--- src/rtl/program_loader_if.sv ---
// Nibble-stream handshake plus program-memory write port of the program loader.
// The loader uses the slave view; the nibble source / memory model uses the master view.
interface program_loader_if #(
  parameter int ADDR_W = 12
) ();
  logic              nib_valid;
  logic [3:0]        nib;
  logic              nib_ready;
  logic              mem_we;
  logic [ADDR_W-1:0] mem_addr;
  logic [7:0]        mem_data;

  modport master (
    output nib_valid, nib,
    input  nib_ready, mem_we, mem_addr, mem_data
  );

  modport slave (
    input  nib_valid, nib,
    output nib_ready, mem_we, mem_addr, mem_data
  );
endinterface

--- src/rtl/program_loader.sv ---
// Packs {instruction, operand} nibble pairs into bytes written at auto-incrementing addresses.
// Optional feature: define LOADER_CHECKSUM_EN to add the 8-bit running checksum output.
module program_loader #(
  parameter int ADDR_W = 12
) (
  input  logic              clk,
  input  logic              reset,
  input  logic              start,
  input  logic [ADDR_W-1:0] start_addr,
  input  logic [ADDR_W-1:0] length,
  program_loader_if.slave   bus,
  output logic              busy,
`ifdef LOADER_CHECKSUM_EN
  output logic [7:0]        checksum,
`endif
  output logic              done
);

  typedef enum logic [2:0] {IDLE, HI, LO, WRITE, DONE} state_t;

  state_t            state, state_nxt;
  logic [ADDR_W-1:0] addr_cnt;
  logic [ADDR_W-1:0] remaining;
  logic [ADDR_W-1:0] mem_addr_q;
  logic [7:0]        mem_data_q;
  logic [3:0]        hi_nib;
  logic              nib_ready_c, mem_we_c, busy_c, done_c;

  // NOTE: sequential state uses non-blocking assignments so every register samples pre-edge values.
  always_ff @(posedge clk) begin
    if (reset) state <= IDLE;
    else       state <= state_nxt;
  end

  // NOTE: every always_comb output gets a default first, so no path can infer a latch.
  always_comb begin
    state_nxt   = state;
    nib_ready_c = 1'b0;
    mem_we_c    = 1'b0;
    busy_c      = 1'b0;
    done_c      = 1'b0;
    unique case (state)
      IDLE: begin
        if (start) state_nxt = (length == '0) ? DONE : HI;
      end
      HI: begin
        nib_ready_c = 1'b1;
        busy_c      = 1'b1;
        if (bus.nib_valid) state_nxt = LO;
      end
      LO: begin
        nib_ready_c = 1'b1;
        busy_c      = 1'b1;
        if (bus.nib_valid) state_nxt = WRITE;
      end
      WRITE: begin
        mem_we_c  = 1'b1;
        busy_c    = 1'b1;
        state_nxt = (remaining == ADDR_W'(1)) ? DONE : HI;
      end
      DONE: begin
        done_c    = 1'b1;
        state_nxt = IDLE;
      end
      default: state_nxt = IDLE;
    endcase
  end

  // Write address/data are captured on low-nibble acceptance and then held,
  // so they stay stable through and after the WRITE cycle while the counter moves on.
  always_ff @(posedge clk) begin
    if (reset) begin
      addr_cnt   <= '0;
      remaining  <= '0;
      hi_nib     <= '0;
      mem_addr_q <= '0;
      mem_data_q <= '0;
`ifdef LOADER_CHECKSUM_EN
      checksum   <= '0;
`endif
    end else begin
      unique case (state)
        IDLE: begin
          if (start) begin
            addr_cnt  <= start_addr;
            remaining <= length;
`ifdef LOADER_CHECKSUM_EN
            checksum  <= '0;
`endif
          end
        end
        HI: begin
          if (bus.nib_valid) hi_nib <= bus.nib;
        end
        LO: begin
          if (bus.nib_valid) begin
            mem_addr_q <= addr_cnt;
            mem_data_q <= {hi_nib, bus.nib};
          end
        end
        WRITE: begin
          addr_cnt  <= addr_cnt + ADDR_W'(1);
          remaining <= remaining - ADDR_W'(1);
`ifdef LOADER_CHECKSUM_EN
          checksum  <= checksum + mem_data_q;
`endif
        end
        default: ;
      endcase
    end
  end

  assign bus.nib_ready = nib_ready_c;
  assign bus.mem_we    = mem_we_c;
  assign bus.mem_addr  = mem_addr_q;
  assign bus.mem_data  = mem_data_q;
  assign busy          = busy_c;
  assign done          = done_c;

endmodule

--- src/flat_wrapper.sv ---
// flat-port wrapper written by rule: the top's interface ports become plain ports
module program_loader_flat 
#(
  parameter int ADDR_W = 12
)
  (clk, reset, start, start_addr, length, busy, done, bus_nib_valid, bus_nib, bus_nib_ready, bus_mem_we, bus_mem_addr, bus_mem_data);
  program_loader_if #(.ADDR_W(ADDR_W)) bus_i ();
  input  logic clk;
  input  logic reset;
  input  logic start;
  input  logic [ADDR_W-1:0] start_addr;
  input  logic [ADDR_W-1:0] length;
  output logic busy;
  output logic done;
  input wire logic [$bits(bus_i.nib_valid)-1:0] bus_nib_valid;
  input wire logic [$bits(bus_i.nib)-1:0] bus_nib;
  output wire logic [$bits(bus_i.nib_ready)-1:0] bus_nib_ready;
  output wire logic [$bits(bus_i.mem_we)-1:0] bus_mem_we;
  output wire logic [$bits(bus_i.mem_addr)-1:0] bus_mem_addr;
  output wire logic [$bits(bus_i.mem_data)-1:0] bus_mem_data;
  assign bus_i.nib_valid = bus_nib_valid;
  assign bus_i.nib = bus_nib;
  assign bus_nib_ready = bus_i.nib_ready;
  assign bus_mem_we = bus_i.mem_we;
  assign bus_mem_addr = bus_i.mem_addr;
  assign bus_mem_data = bus_i.mem_data;
  program_loader #(.ADDR_W(ADDR_W)) u_core (.clk(clk), .reset(reset), .start(start), .start_addr(start_addr), .length(length), .bus(bus_i), .busy(busy), .done(done));
endmodule
--- config.mk ---
export PLATFORM = asap7
export DESIGN_NAME = program_loader_flat
export DESIGN_NICKNAME = d
export VERILOG_FILES = /design/src/rtl/program_loader_if.sv /design/src/rtl/program_loader.sv /design/src/flat_wrapper.sv
export SDC_FILE = /design/constraint.sdc
export NUM_CORES = 1
export LEC_CHECK = 0
export ABC_CLOCK_PERIOD_IN_PS = 500
export BUFFER_PORTS_ARGS = -buffer_cell BUFx2_ASAP7_75t_R
export CORE_AREA = 1 1 12.6 12.8
export CORNER = TC
export DETAILED_ROUTE_END_ITERATION = 8
export DIE_AREA = 0 0 13.6 13.8
export GPL_TIMING_DRIVEN = 0
export PLACE_DENSITY_LB_ADDON = 0.25
export REMOVE_ABC_BUFFERS = 1
export SLEW_MARGIN = 15
export SYNTH_ARGS = -nofsm -noshare
export SYNTH_HDL_FRONTEND = slang
export SYNTH_SLANG_ARGS = --single-unit
--- constraint.sdc ---
# times in ps, capacitances in fF
create_clock -name clk -period 500 [get_ports clk]
set_input_delay 0 -clock clk [delete_from_list [all_inputs] [get_ports clk]]
set_output_delay 0 -clock clk [all_outputs]
set_load 5 [all_outputs]
--- asap7_excerpts/config.mk ---
# From asap7/config.mk (excerpt)
# A value set with ?= is a default, which the design's own settings replace.
export DONT_USE_CELLS          = *x1p*_ASAP7* *xp*_ASAP7*
export DONT_USE_CELLS          += SDF* ICG*
export PLACE_DENSITY ?= 0.60
export MIN_ROUTING_LAYER       ?= M2
export MIN_CLK_ROUTING_LAYER   ?= M4
export MAX_ROUTING_LAYER       ?= M7
--- asap7_excerpts/tech.lef ---
# From asap7/lef/asap7_tech_1x_201209.lef (excerpt)
LAYER M2
  TYPE ROUTING ;
  DIRECTION HORIZONTAL ;
  WIDTH 0.018 ;
  PITCH 0.045 0.036 ;
END M2
LAYER M3
  TYPE ROUTING ;
  DIRECTION VERTICAL ;
  PITCH 0.036 ;
  WIDTH 0.018 ;
END M3
LAYER M4
  TYPE ROUTING ;
  DIRECTION HORIZONTAL ;
  PITCH 0.048 ;
  WIDTH 0.024 ;
END M4
LAYER M5
  TYPE ROUTING ;
  DIRECTION VERTICAL ;
  PITCH 0.048 ;
  WIDTH 0.024 ;
END M5
LAYER M6
  TYPE ROUTING ;
  DIRECTION HORIZONTAL ;
  PITCH 0.064 ;
  WIDTH 0.032 ;
END M6
LAYER M7
  TYPE ROUTING ;
  DIRECTION VERTICAL ;
  PITCH 0.064 ;
  WIDTH 0.032 ;
  TYPE ROUTING ;
  DIRECTION VERTICAL ;
END M7
# From asap7/lef/asap7sc7p5t_28_R_1x_220121a.lef (excerpt)
SITE asap7sc7p5t
  CLASS CORE ;
  SIZE 0.054 BY 0.270 ;
END asap7sc7p5t
--- asap7_excerpts/setRC.tcl ---
# From asap7/setRC.tcl (excerpt)
# Resistance in kohm and capacitance in fF, per um of wire. Final timing uses extracted values instead.
set_layer_rc -layer M2 -resistance 4.62311E-02 -capacitance 1.84542E-01
set_layer_rc -layer M3 -resistance 3.63251E-02 -capacitance 1.53955E-01
set_layer_rc -layer M4 -resistance 2.03083E-02 -capacitance 1.89434E-01
set_layer_rc -layer M5 -resistance 1.93005E-02 -capacitance 1.71593E-01
set_layer_rc -layer M6 -resistance 1.18619E-02 -capacitance 1.76146E-01
set_layer_rc -layer M7 -resistance 1.25311E-02 -capacitance 1.47030E-01
set_wire_rc -signal -resistance 3.23151E-02 -capacitance 1.73323E-01
set_wire_rc -clock -resistance 5.13971E-02 -capacitance 1.44549E-01
--- asap7_excerpts/cells.lib ---
/* An excerpt, not the whole library; the values are those that the flow read. Cells: for some kinds
   of gate, the type with the most instances after synthesis (run 1). Some cells of the worst setup
   path after synthesis (run 1) are included. Some of that path's arcs have their delay table, with
   only the index points near the path's slews and loads. The other tables are samples, cut to their
   first index points. Units and nominal conditions, the same in each file, are given once. Other
   cells, attributes and tables are omitted. */
/* asap7/lib/NLDM/asap7sc7p5t_INVBUF_RVT_TT_nldm_220122.lib.gz */
library (asap7sc7p5t_INVBUF_RVT_TT_nldm_211120) {
  delay_model : table_lookup;
  capacitive_load_unit (1,ff);
  leakage_power_unit : "1pW";
  time_unit : "1ps";
  voltage_unit : "1V";
  nom_temperature : 25;
  nom_voltage : 0.7;
  operating_conditions (PVT_0P7V_25C) {
    process : 1;
    temperature : 25;
    voltage : 0.7;
  }
  lu_table_template (delay_template_7x7_x1) {
    variable_1 : input_net_transition;
    variable_2 : total_output_net_capacitance;
  }
  cell (BUFx6f_ASAP7_75t_R) {
    area : 0.1458;
    pin (Y) {
      direction : output;
      function : "A";
      timing () {
        related_pin : "A";
        timing_sense : positive_unate;
        timing_type : combinational;
        cell_fall (delay_template_7x7_x1) {
          index_1 ("10, 20");
          index_2 ("2.88, 5.76");
          values ( \
            "17.6858, 19.9362", \
            "21.2604, 23.4789" \
          );
        }
      }
    }
    pin (A) {
      direction : input;
      capacitance : 1.20287;
    }
  }
  cell (INVx1_ASAP7_75t_R) {
    area : 0.04374;
    leakage_power () {
      value : 51.1588;
    }
    pin (Y) {
      direction : output;
      function : "!A";
    }
    pin (A) {
      direction : input;
      capacitance : 0.619928;
    }
  }
}
/* asap7/lib/NLDM/asap7sc7p5t_OA_RVT_TT_nldm_211120.lib.gz */
library (asap7sc7p5t_OA_RVT_TT_nldm_211120) {
  power_lut_template (power_template_7x7_x1) {
    variable_1 : input_transition_time;
    variable_2 : total_output_net_capacitance;
  }
  cell (OA211x2_ASAP7_75t_R) {
    area : 0.11664;
    leakage_power () {
      value : 158.446;
    }
    pin (Y) {
      direction : output;
      function : "(A1 * B * C) + (A2 * B * C)";
      internal_power () {
        related_pin : "C";
        when : "(!A1 * A2 * B)";
        rise_power (power_template_7x7_x1) {
          index_1 ("5, 10, 20");
          index_2 ("1.44, 2.88, 5.76");
          values ( \
            "0.182451, 0.188444, 0.196101", \
            "0.18054, 0.186668, 0.194851", \
            "0.179179, 0.184837, 0.192528" \
          );
        }
      }
    }
    pin (A1) {
      direction : input;
      capacitance : 0.488092;
    }
    pin (A2) {
      direction : input;
      capacitance : 0.516908;
    }
    pin (B) {
      direction : input;
      capacitance : 0.393812;
    }
    pin (C) {
      direction : input;
      capacitance : 0.404454;
    }
  }
}
/* asap7/lib/NLDM/asap7sc7p5t_SEQ_RVT_TT_nldm_220123.lib */
library (asap7sc7p5t_SEQ_RVT_TT_nldm_220123) {
  lu_table_template (delay_template_7x7) {
    variable_1 : input_net_transition;
    variable_2 : total_output_net_capacitance;
  }
  power_lut_template (passive_power_template_7x1) {
    variable_1 : input_transition_time;
  }
  cell (DFFHQNx1_ASAP7_75t_R) {
    area : 0.2916;
    leakage_power () {
      value : 229.737;
    }
    pin (QN) {
      direction : output;
      function : "IQN";
      timing () {
        related_pin : "CLK";
        timing_sense : non_unate;
        timing_type : rising_edge;
        cell_fall (delay_template_7x7) {
          index_1 ("5, 10, 20");
          index_2 ("2.88, 5.76");
          values ( \
            "58.9449, 71.3712", \
            "60.6831, 73.1098", \
            "63.9543, 76.3841" \
          );
        }
      }
    }
    pin (CLK) {
      direction : input;
      capacitance : 0.474736;
      internal_power () {
        when : "(!D * !QN)";
        fall_power (passive_power_template_7x1) {
          index_1 ("5, 10");
          values ( \
            "0.573837, 0.570405" \
          );
        }
      }
    }
    pin (D) {
      direction : input;
      capacitance : 0.558822;
    }
    ff (IQN,IQNN) {
      clocked_on : "CLK";
      next_state : "!D";
    }
  }
}
/* asap7/lib/NLDM/asap7sc7p5t_SIMPLE_RVT_TT_nldm_211120.lib.gz */
library (asap7sc7p5t_SIMPLE_RVT_TT_nldm_211120) {
  lu_table_template (delay_template_7x7_x1) {
    variable_1 : input_net_transition;
    variable_2 : total_output_net_capacitance;
  }
  cell (NOR2x1_ASAP7_75t_R) {
    area : 0.08748;
    pin (Y) {
      direction : output;
      function : "(!A * !B)";
      timing () {
        related_pin : "B";
        timing_sense : negative_unate;
        timing_type : combinational;
        cell_rise (delay_template_7x7_x1) {
          index_1 ("10, 20");
          index_2 ("0.72, 1.44");
          values ( \
            "9.71345, 12.7294", \
            "12.2779, 15.8252" \
          );
        }
      }
    }
    pin (A) {
      direction : input;
      capacitance : 1.00136;
    }
    pin (B) {
      direction : input;
      capacitance : 1.01718;
    }
  }
  cell (OR4x2_ASAP7_75t_R) {
    area : 0.11664;
    pin (Y) {
      direction : output;
      function : "(A) + (B) + (C) + (D)";
      timing () {
        related_pin : "D";
        timing_sense : positive_unate;
        timing_type : combinational;
        cell_fall (delay_template_7x7_x1) {
          index_1 ("10, 20");
          index_2 ("1.44, 2.88");
          values ( \
            "46.4845, 51.2015", \
            "48.3462, 53.0483" \
          );
        }
      }
    }
    pin (A) {
      direction : input;
      capacitance : 0.594252;
    }
    pin (B) {
      direction : input;
      capacitance : 0.551577;
    }
    pin (C) {
      direction : input;
      capacitance : 0.548324;
    }
    pin (D) {
      direction : input;
      capacitance : 0.565738;
    }
  }
}
Cells and area after synthesis (run 1), for the excerpt's cell types.
Cells by type: DFFHQNx1 (number 51, area 14.872 µm²); INVx1 (number 43, area 1.881 µm²); OA211x2 (number 29, area 3.383 µm²); NOR2x1 (number 14, area 1.225 µm²); BUFx6f (number 2, area 0.292 µm²); OR4x2 (number 2, area 0.233 µm²); types not in the excerpt (27) (number 170, area 17.204 µm²); total (number 311, area 39.089 µm²).

Worst setup path after synthesis (run 1), arc by arc. Ideal clock, no wire load.

Path kind: register to register. Launch clock arrival: 0.0 ps.

Arcs: DFFHQNx1 (pins CLK to QN, transitions rise to fall, input slew 0.0 ps, load 3.66 fF, cell delay 60.6 ps); OR5x1 (pins D to Y, transitions fall to fall, input slew 39.9 ps, load 2.20 fF, cell delay 59.8 ps); OR4x1 (pins D to Y, transitions fall to fall, input slew 27.1 ps, load 1.20 fF, cell delay 43.5 ps); BUFx6f (pins A to Y, transitions fall to fall, input slew 17.7 ps, load 5.38 fF, cell delay 22.4 ps); OR4x2 (pins D to Y, transitions fall to fall, input slew 10.9 ps, load 0.39 fF, cell delay 43.2 ps); OA211x2 (pins B to Y, transitions fall to fall, input slew 13.1 ps, load 1.01 fF, cell delay 36.7 ps); NOR2x1 (pins B to Y, transitions fall to rise, input slew 14.1 ps, load 0.56 fF, cell delay 10.0 ps).

Arrival time: 276.1 ps. Data required time: 479.4 ps. Setup slack: 203.3 ps.

==> impl_metrics.py, run 1 <==
metrics = {
    "setup_path": {
        "cp.arrival_ps": 527,
        "crit_fanout": 22,
        "path_cells": "INVx1 -> OR3x1 -> INVx1 -> AND4x1 -> AOI22x1 -> BUFx2 -> AOI21x1 -> BUFx2",
        "cp-start-kind": "flop",
        "slowest_stage": "INVx1",
        "slowest_delay_ps": 121,
        "crit_start": "u_core.state[2]",
        "r2r-start": "u_core.state[2]",
        "path_class": "flop to flop",
        "endpoint_kind": "flop",
        "critPathRequiredTime_ps": 553,
    },
    "global_route": {
        "gr-usage-all-layers": 0.0571,
        "grt_pass1_vias": 3089,
        "grt_remaining_overflow": 0,
        "grt_pass1_wl_um": 1400,
        "grt_max_degree": 42,
    },
    "cells_and_area": {
        "fin_nets": 450,
        "drive_gt1_frac": 0.487,
        "n_antenna_cell": 0,
        "stdcell_area_um2": 49.7,
        "fillers": 714,
        "area_growth_pct": 27.1,
    },
    "synth": {
        "yosys.cell_types.count": 33,
        "synth_area_leader_cell": "DFFHQNx1",
        "synth_area_um2": 39.1,
        "synthAdderAreaFrac": 0,
        "synth_comb_area_leader": "compound AO/OA/AOI/OAI gates",
        "yosysMostFrequentCell": "DFFHQNx1",
        "synthSimpleGateAreaFrac": 0.223,
        "synth.area.top_cells": "DFFHQNx1, OA211x2, NAND2x1, INVx1, OA21x2",
        "synth_common_cells": "DFFHQNx1, INVx1, NAND2x1, OA211x2, BUFx2",
        "ys_seq_elements": 51,
        "synth-compound-area-share": 0.289,
        "synthFlopType": "DFFHQNx1",
        "synth_xor_area_frac": 0.00821,
        "synthCells": 311,
        "synthArstFlopShare": 0,
        "ys_seq_area_frac": 0.380,
        "netlist.area_leader.share": 0.380,
        "yosys_warnings": 1,
        "syn-mean-instance-area_um2": 0.126,
    },
    "routing": {
        "num_vias": 3145,
        "ant_nets": 0,
        "drc": 0,
        "drt_pass1_iterations": 3,
        "wl_per_cell_um": 1.68,
        "vias_per_cell": 6.23,
        "first_iter_violations": 69,
        "finalWirelength_um": 848,
    },
    "clock_network": {
        "numCtsBuffers": 5,
        "postCtsHoldBufs": 68,
        "postCtsSetupBuffers": 0,
        "clock_sinks": 51,
        "cts_max_level": 2,
        "clk_latency_ps": 61,
        "tritoncts": "built",
        "cts_max_path_buffers": 2,
        "clk_pin_slew_ps": 32,
        "root_buffer": "BUFx4",
        "cts_resized": 0,
    },
    "floorplan": {
        "core_area_um2": 134,
        "fp.dieH_um": 13.8,
        "rows": 43,
        "floorplan.initialDensity": 0.291,
        "die_width_um": 13.6,
        "dieArea_um2": 188,
        "ios": 56,
    },
    "run_status": {
        "status": "completed",
    },
    "sta": {
        "skew_ps": 3.91,
        "fmax_mhz": 2110,
        "grt_setup_unrepaired": "no",
        "tns_ps": 0,
        "max_slew.worst_pin.slew_ps": 211,
        "setup_viol": 0,
        "report.final.slew_viol_count": 0,
        "period_share": 0.949,
        "finalHoldViolCount": 0,
        "max-slew-margin-rel": 0.339,
        "finalCriticalPeriod_ps": 475,
    },
    "placement": {
        "port_buffers": 55,
        "detailed_place_hpwl_um": 562,
        "placed_cell_area_um2": 43.6,
        "gp_congestion": 0.517,
    },
    "power": {
        "ir_worst_vdd_v": 0.00152,
        "p_per_area_nw_per_um2": 5760,
        "leakage_nw": 43.1,
    },
    "worst_hold_path": {
        "min-delay-start": "bus_nib[0]",
        "hold_class": "input pin to flop",
    },
    "run": {
        "max_cap_violations": 0,
    },
}
==> worst paths after layout <==
kind	endpoint	slack [ps]	cells past startpoint
setup / recovery	u_core.remaining[9]	25	8
hold / removal	u_core.hi_nib[0]	2	4
setup reg to reg	u_core.remaining[9]	25	8
hold reg to reg	u_core.remaining[1]	70	1
==> flip-flops by register name, summed over array words and instances (netlist names) <==
signal,flops
u_core.remaining,12
u_core.bus.mem_data,8
u_core.hi_nib,4
u_core.bus.mem_addr,12
u_core.state,3
u_core.addr_cnt,12
==> cell families after synthesis <==
kind of cell | after synthesis
buffers and inverters | 68
AOI/OAI and AO/OA | 96
xor gates and xnor gates | 2
DFF | 51
and+or+nand+nor | 94
==> layout by cell type, fill, tap and decap left out, types with 4 or more instances in the layout <==
| cell type | n |
|---|---|
| BUFx2 | 123 |
| AND2x2 | 12 |
| BUFx4 | 5 |
| OA21x2 | 17 |
| OAI21x1 | 4 |
| OR3x1 | 4 |
| OR4x1 | 8 |
| DFFHQNx1 | 51 |
| OA211x2 | 29 |
| AND3x1 | 6 |
| NOR2x1 | 14 |
| AO32x1 | 9 |
| NAND2x1 | 29 |
| AO21x1 | 12 |
| AOI21x1 | 10 |
| INVx1 | 43 |
| OR2x2 | 6 |
| AND4x1 | 6 |
==> routing by layer <==
layer  global-route usage  share of wire  wire length [um]  up-vias
M6                      0              0                 0        0
M1                      -              -                 -     1300
M5                 0.0158          0.028                24        0
M3                  0.111           0.46               392      141
M4                 0.0216          0.078                66       27
M2                  0.131           0.43               366     1677
M7                      0              0                 0        -
==> per-stage QoR <==
step / hold slack (ps) / std cells / power, mW / worst slack [ps] / utilization
after global placement: 27.3 / 427 / 0.215 / 56.4 / 0.325
after detailed placement: 27.6 / 427 / 0.215 / 57.1 / 0.325
after CTS: 1.39 / 503 / 0.288 / 28.0 / 0.368
after floorplan: -5.29 / 286 / 0.199 / 102 / -
after global routing: 0.0442 / 505 / 0.296 / 3.90 / 0.370
final: 2.47 / 505 / 0.286 / 25.5 / 0.370
==> critical path, delay by kind of cell (launching register included) <==
| family | cells | cell delay [ps] |
|---|---|---|
| buffers and inverters | 4 | 202 |
| and+or+nand+nor | 2 | 148 |
| DFF | 1 | 85 |
| AOI/OAI and AO/OA | 2 | 25 |
==> where the power goes <==
| part | internal, mW | switching [mW] | total [mW] | leakage (nW) |
|---|---|---|---|---|
| registers | 0.133 | 0.00996 | 0.143 | 11.3 |
| logic | 0.0388 | 0.0382 | 0.0771 | 30.8 |
| clock network | 0.0219 | 0.0443 | 0.0663 | 0.955 |
| total | 0.194 | 0.0925 | 0.286 | 43.1 |
==> final cells by class <==
cell class,instances,area (um2),share of cell area
sequential,51,14.9,0.299
clock buffer,5,0.510,0.0103
multi-input combinational,192,20.4,0.410
tap,86,2.51,0.0505
clock inverter,3,0.292,0.00587
inverter,43,1.88,0.0379
timing repair buffer,125,9.26,0.186
Power figures use the tool's default switching activity.
==> inputs of run 2 (changes only) <==
--- a/config.mk
+++ b/config.mk
@@ -7,10 +7,10 @@
 export LEC_CHECK = 0
 export ABC_CLOCK_PERIOD_IN_PS = 500
 export BUFFER_PORTS_ARGS = -buffer_cell BUFx2_ASAP7_75t_R
-export CORE_AREA = 1 1 12.6 12.8
+export CORE_AREA = 2 2 13.6 13.8
 export CORNER = TC
 export DETAILED_ROUTE_END_ITERATION = 8
-export DIE_AREA = 0 0 13.6 13.8
+export DIE_AREA = 0 0 15.6 15.8
 export GPL_TIMING_DRIVEN = 0
 export PLACE_DENSITY_LB_ADDON = 0.25
 export REMOVE_ABC_BUFFERS = 1
==> impl_metrics.py, run 2 (synthesis gave the netlist of run 1 again) <==
metrics = {
    "floorplan": {
        "rows": 43,
        "fp.dieH_um": 15.8,
        "core_area_um2": 134,
        "die_width_um": 15.6,
        "floorplan.initialDensity": 0.293,
        "dieArea_um2": 246,
        "ios": 56,
    },
    "setup_path": {
        "cp-start-kind": "flop",
        "path_class": "flop to flop",
        "crit_fanout": 22,
        "reg2reg_slack_ps": 34,
        "ff2ff_path_depth": 8,
        "critical_path.top_delay_family": "buffers and inverters",
        "cp.arrival_ps": 519,
        "crit_start": "u_core.state[2]",
        "path_buf_inv": 4,
        "path_cells": "INVx1 -> OR3x1 -> INVx1 -> AND4x1 -> AOI22x1 -> BUFx2 -> AOI21x1 -> BUFx2",
        "r2r-start": "u_core.state[2]",
        "critPathRequiredTime_ps": 553,
        "endpoint_kind": "flop",
        "slowest_delay_ps": 120,
        "r2r_end": "u_core.remaining[9]",
        "slowest_stage": "INVx1",
    },
    "cells_and_area": {
        "area_growth_pct": 27.9,
        "fin_nets": 449,
        "drive_gt1_frac": 0.486,
        "multi_input_area_um2": 20.4,
        "stdcell_area_um2": 50.0,
        "utilization": 0.374,
        "regArea_um2": 14.9,
        "fillers": 683,
        "n_antenna_cell": 0,
        "layout_common_cells": "BUFx2, DFFHQNx1, INVx1",
        "layout_commonest_cell": "BUFx2",
    },
    "placement": {
        "detailed_place_hpwl_um": 618,
        "placed_cell_area_um2": 43.6,
        "port_buffers": 55,
        "dpl_worst_slack_ps": 57.9,
        "gp_congestion": 0.524,
    },
    "sta": {
        "max_slew.worst_pin.slew_ps": 206,
        "skew_ps": 3.92,
        "grt_setup_unrepaired": "no",
        "setup_slack_ps": 33.8,
        "tns_ps": 0,
        "setup_viol": 0,
        "max-slew-margin-rel": 0.356,
        "fmax_mhz": 2140,
        "report.final.slew_viol_count": 0,
        "finalCriticalPeriod_ps": 466,
        "period_share": 0.932,
        "finalHoldViolCount": 0,
    },
    "global_route": {
        "grt_pass1_wl_um": 1450,
        "gr-usage-all-layers": 0.0447,
        "grt_max_degree": 42,
        "grt_remaining_overflow": 0,
        "grt_pass1_vias": 2966,
    },
    "power": {
        "p_comb_frac": 0.253,
        "seq_power_share": 0.467,
        "pwr-share-clk": 0.280,
        "internal-power_uw": 215,
        "leakage_nw": 43.7,
        "sw_frac_of_total": 0.297,
        "ir_worst_vdd_v": 0.00219,
        "p_per_area_nw_per_um2": 6110,
        "switchingPower_uw": 90.9,
    },
    "clock_network": {
        "clk_pin_slew_ps": 31,
        "clock_sinks": 51,
        "cts_max_path_buffers": 2,
        "clk_latency_ps": 60,
        "numCtsBuffers": 5,
        "root_buffer": "BUFx4",
        "cts_resized": 0,
        "tritoncts": "built",
        "cts_max_level": 2,
    },
    "routing": {
        "finalWirelength_um": 912,
        "drt_pass1_iterations": 4,
        "first_iter_violations": 143,
        "ant_nets": 0,
        "vias_per_cell": 6.32,
        "wl_per_cell_um": 1.81,
        "drc": 0,
        "num_vias": 3183,
    },
    "worst_hold_path": {
        "hold_path_end": "u_core.hi_nib[3]",
        "whs_path_depth": 4,
        "hold_class": "input pin to flop",
        "min-delay-start": "bus_nib[3]",
    },
    "run_status": {
        "status": "completed",
    },
    "run": {
        "max_cap_violations": 0,
    },
}
[run 2: cell count changes in the layout (fill, tap and decap cells not counted)]
cell	change
BUFx4f	+1
INVx6	-1
BUFx2	-1
BUFx24	+1
INVx3	-1
[run 2: final cells by class]
type,count,share of cell area
repair buffers,124,0.184
well taps,86,0.0502
clock buffers,7,0.0213
inverters,43,0.0376
multi-input cells,192,0.408
flip-flops and latches,51,0.298
clock inverters,1,0.00204
[run 2: worst min-delay path, stage by stage]
cell and delay [ps]:
BUFx2 15, BUFx2 18, BUFx2 17, OA211x2 30
[run 2: worst max path at each step]
stage	slack (ps)	depth (start not counted)	to
3_5_place_dp	58	6	u_core.remaining[11]
3_3_place_gp	57	6	u_core.remaining[11]
5_1_grt	4	8	u_core.remaining[9]
6_report	34	8	u_core.remaining[9]
2_1_floorplan	102	6	u_core.remaining[11]
4_1_cts	29	8	u_core.remaining[9]
[run 2: what timing repair did]
action | 4_1_cts | 5_1_grt
endpoints found under the hold margin | 34 | 0
hold buffers | 67 | 0
endpoints found under the setup margin | 0 | 0
setup buffers | 0 | 0
[run 2: metal layers]
| layer | wire [um] | global-route usage |
|---|---|---|
| M2 | 387 | 0.102 |
| M3 | 425 | 0.0880 |
| M4 | 71 | 0.0170 |
| M5 | 27 | 0.0105 |
| M6 | 0 | 0 |
| M7 | 0 | 0 |
[run 2: per-stage QoR]
step,hold slack (ps),power (mW),cells
finish,2.65,0.306,504
global route,0.588,0.316,504
CTS,1.92,0.307,502
detailed placement,27.1,0.215,427
global placement,27.3,0.215,427
floorplan,-5.29,0.199,286
[run 2: power by group through the flow]
stage | combinational, mW | sequential, mW | clock [mW]
3_5_place_dp | 0.0672 | 0.148 | 0
6_report | 0.0772 | 0.143 | 0.0856
3_3_place_gp | 0.0668 | 0.148 | 0
5_1_grt | 0.0812 | 0.144 | 0.0909
2_1_floorplan | 0.0526 | 0.147 | 0
4_1_cts | 0.0771 | 0.143 | 0.0869
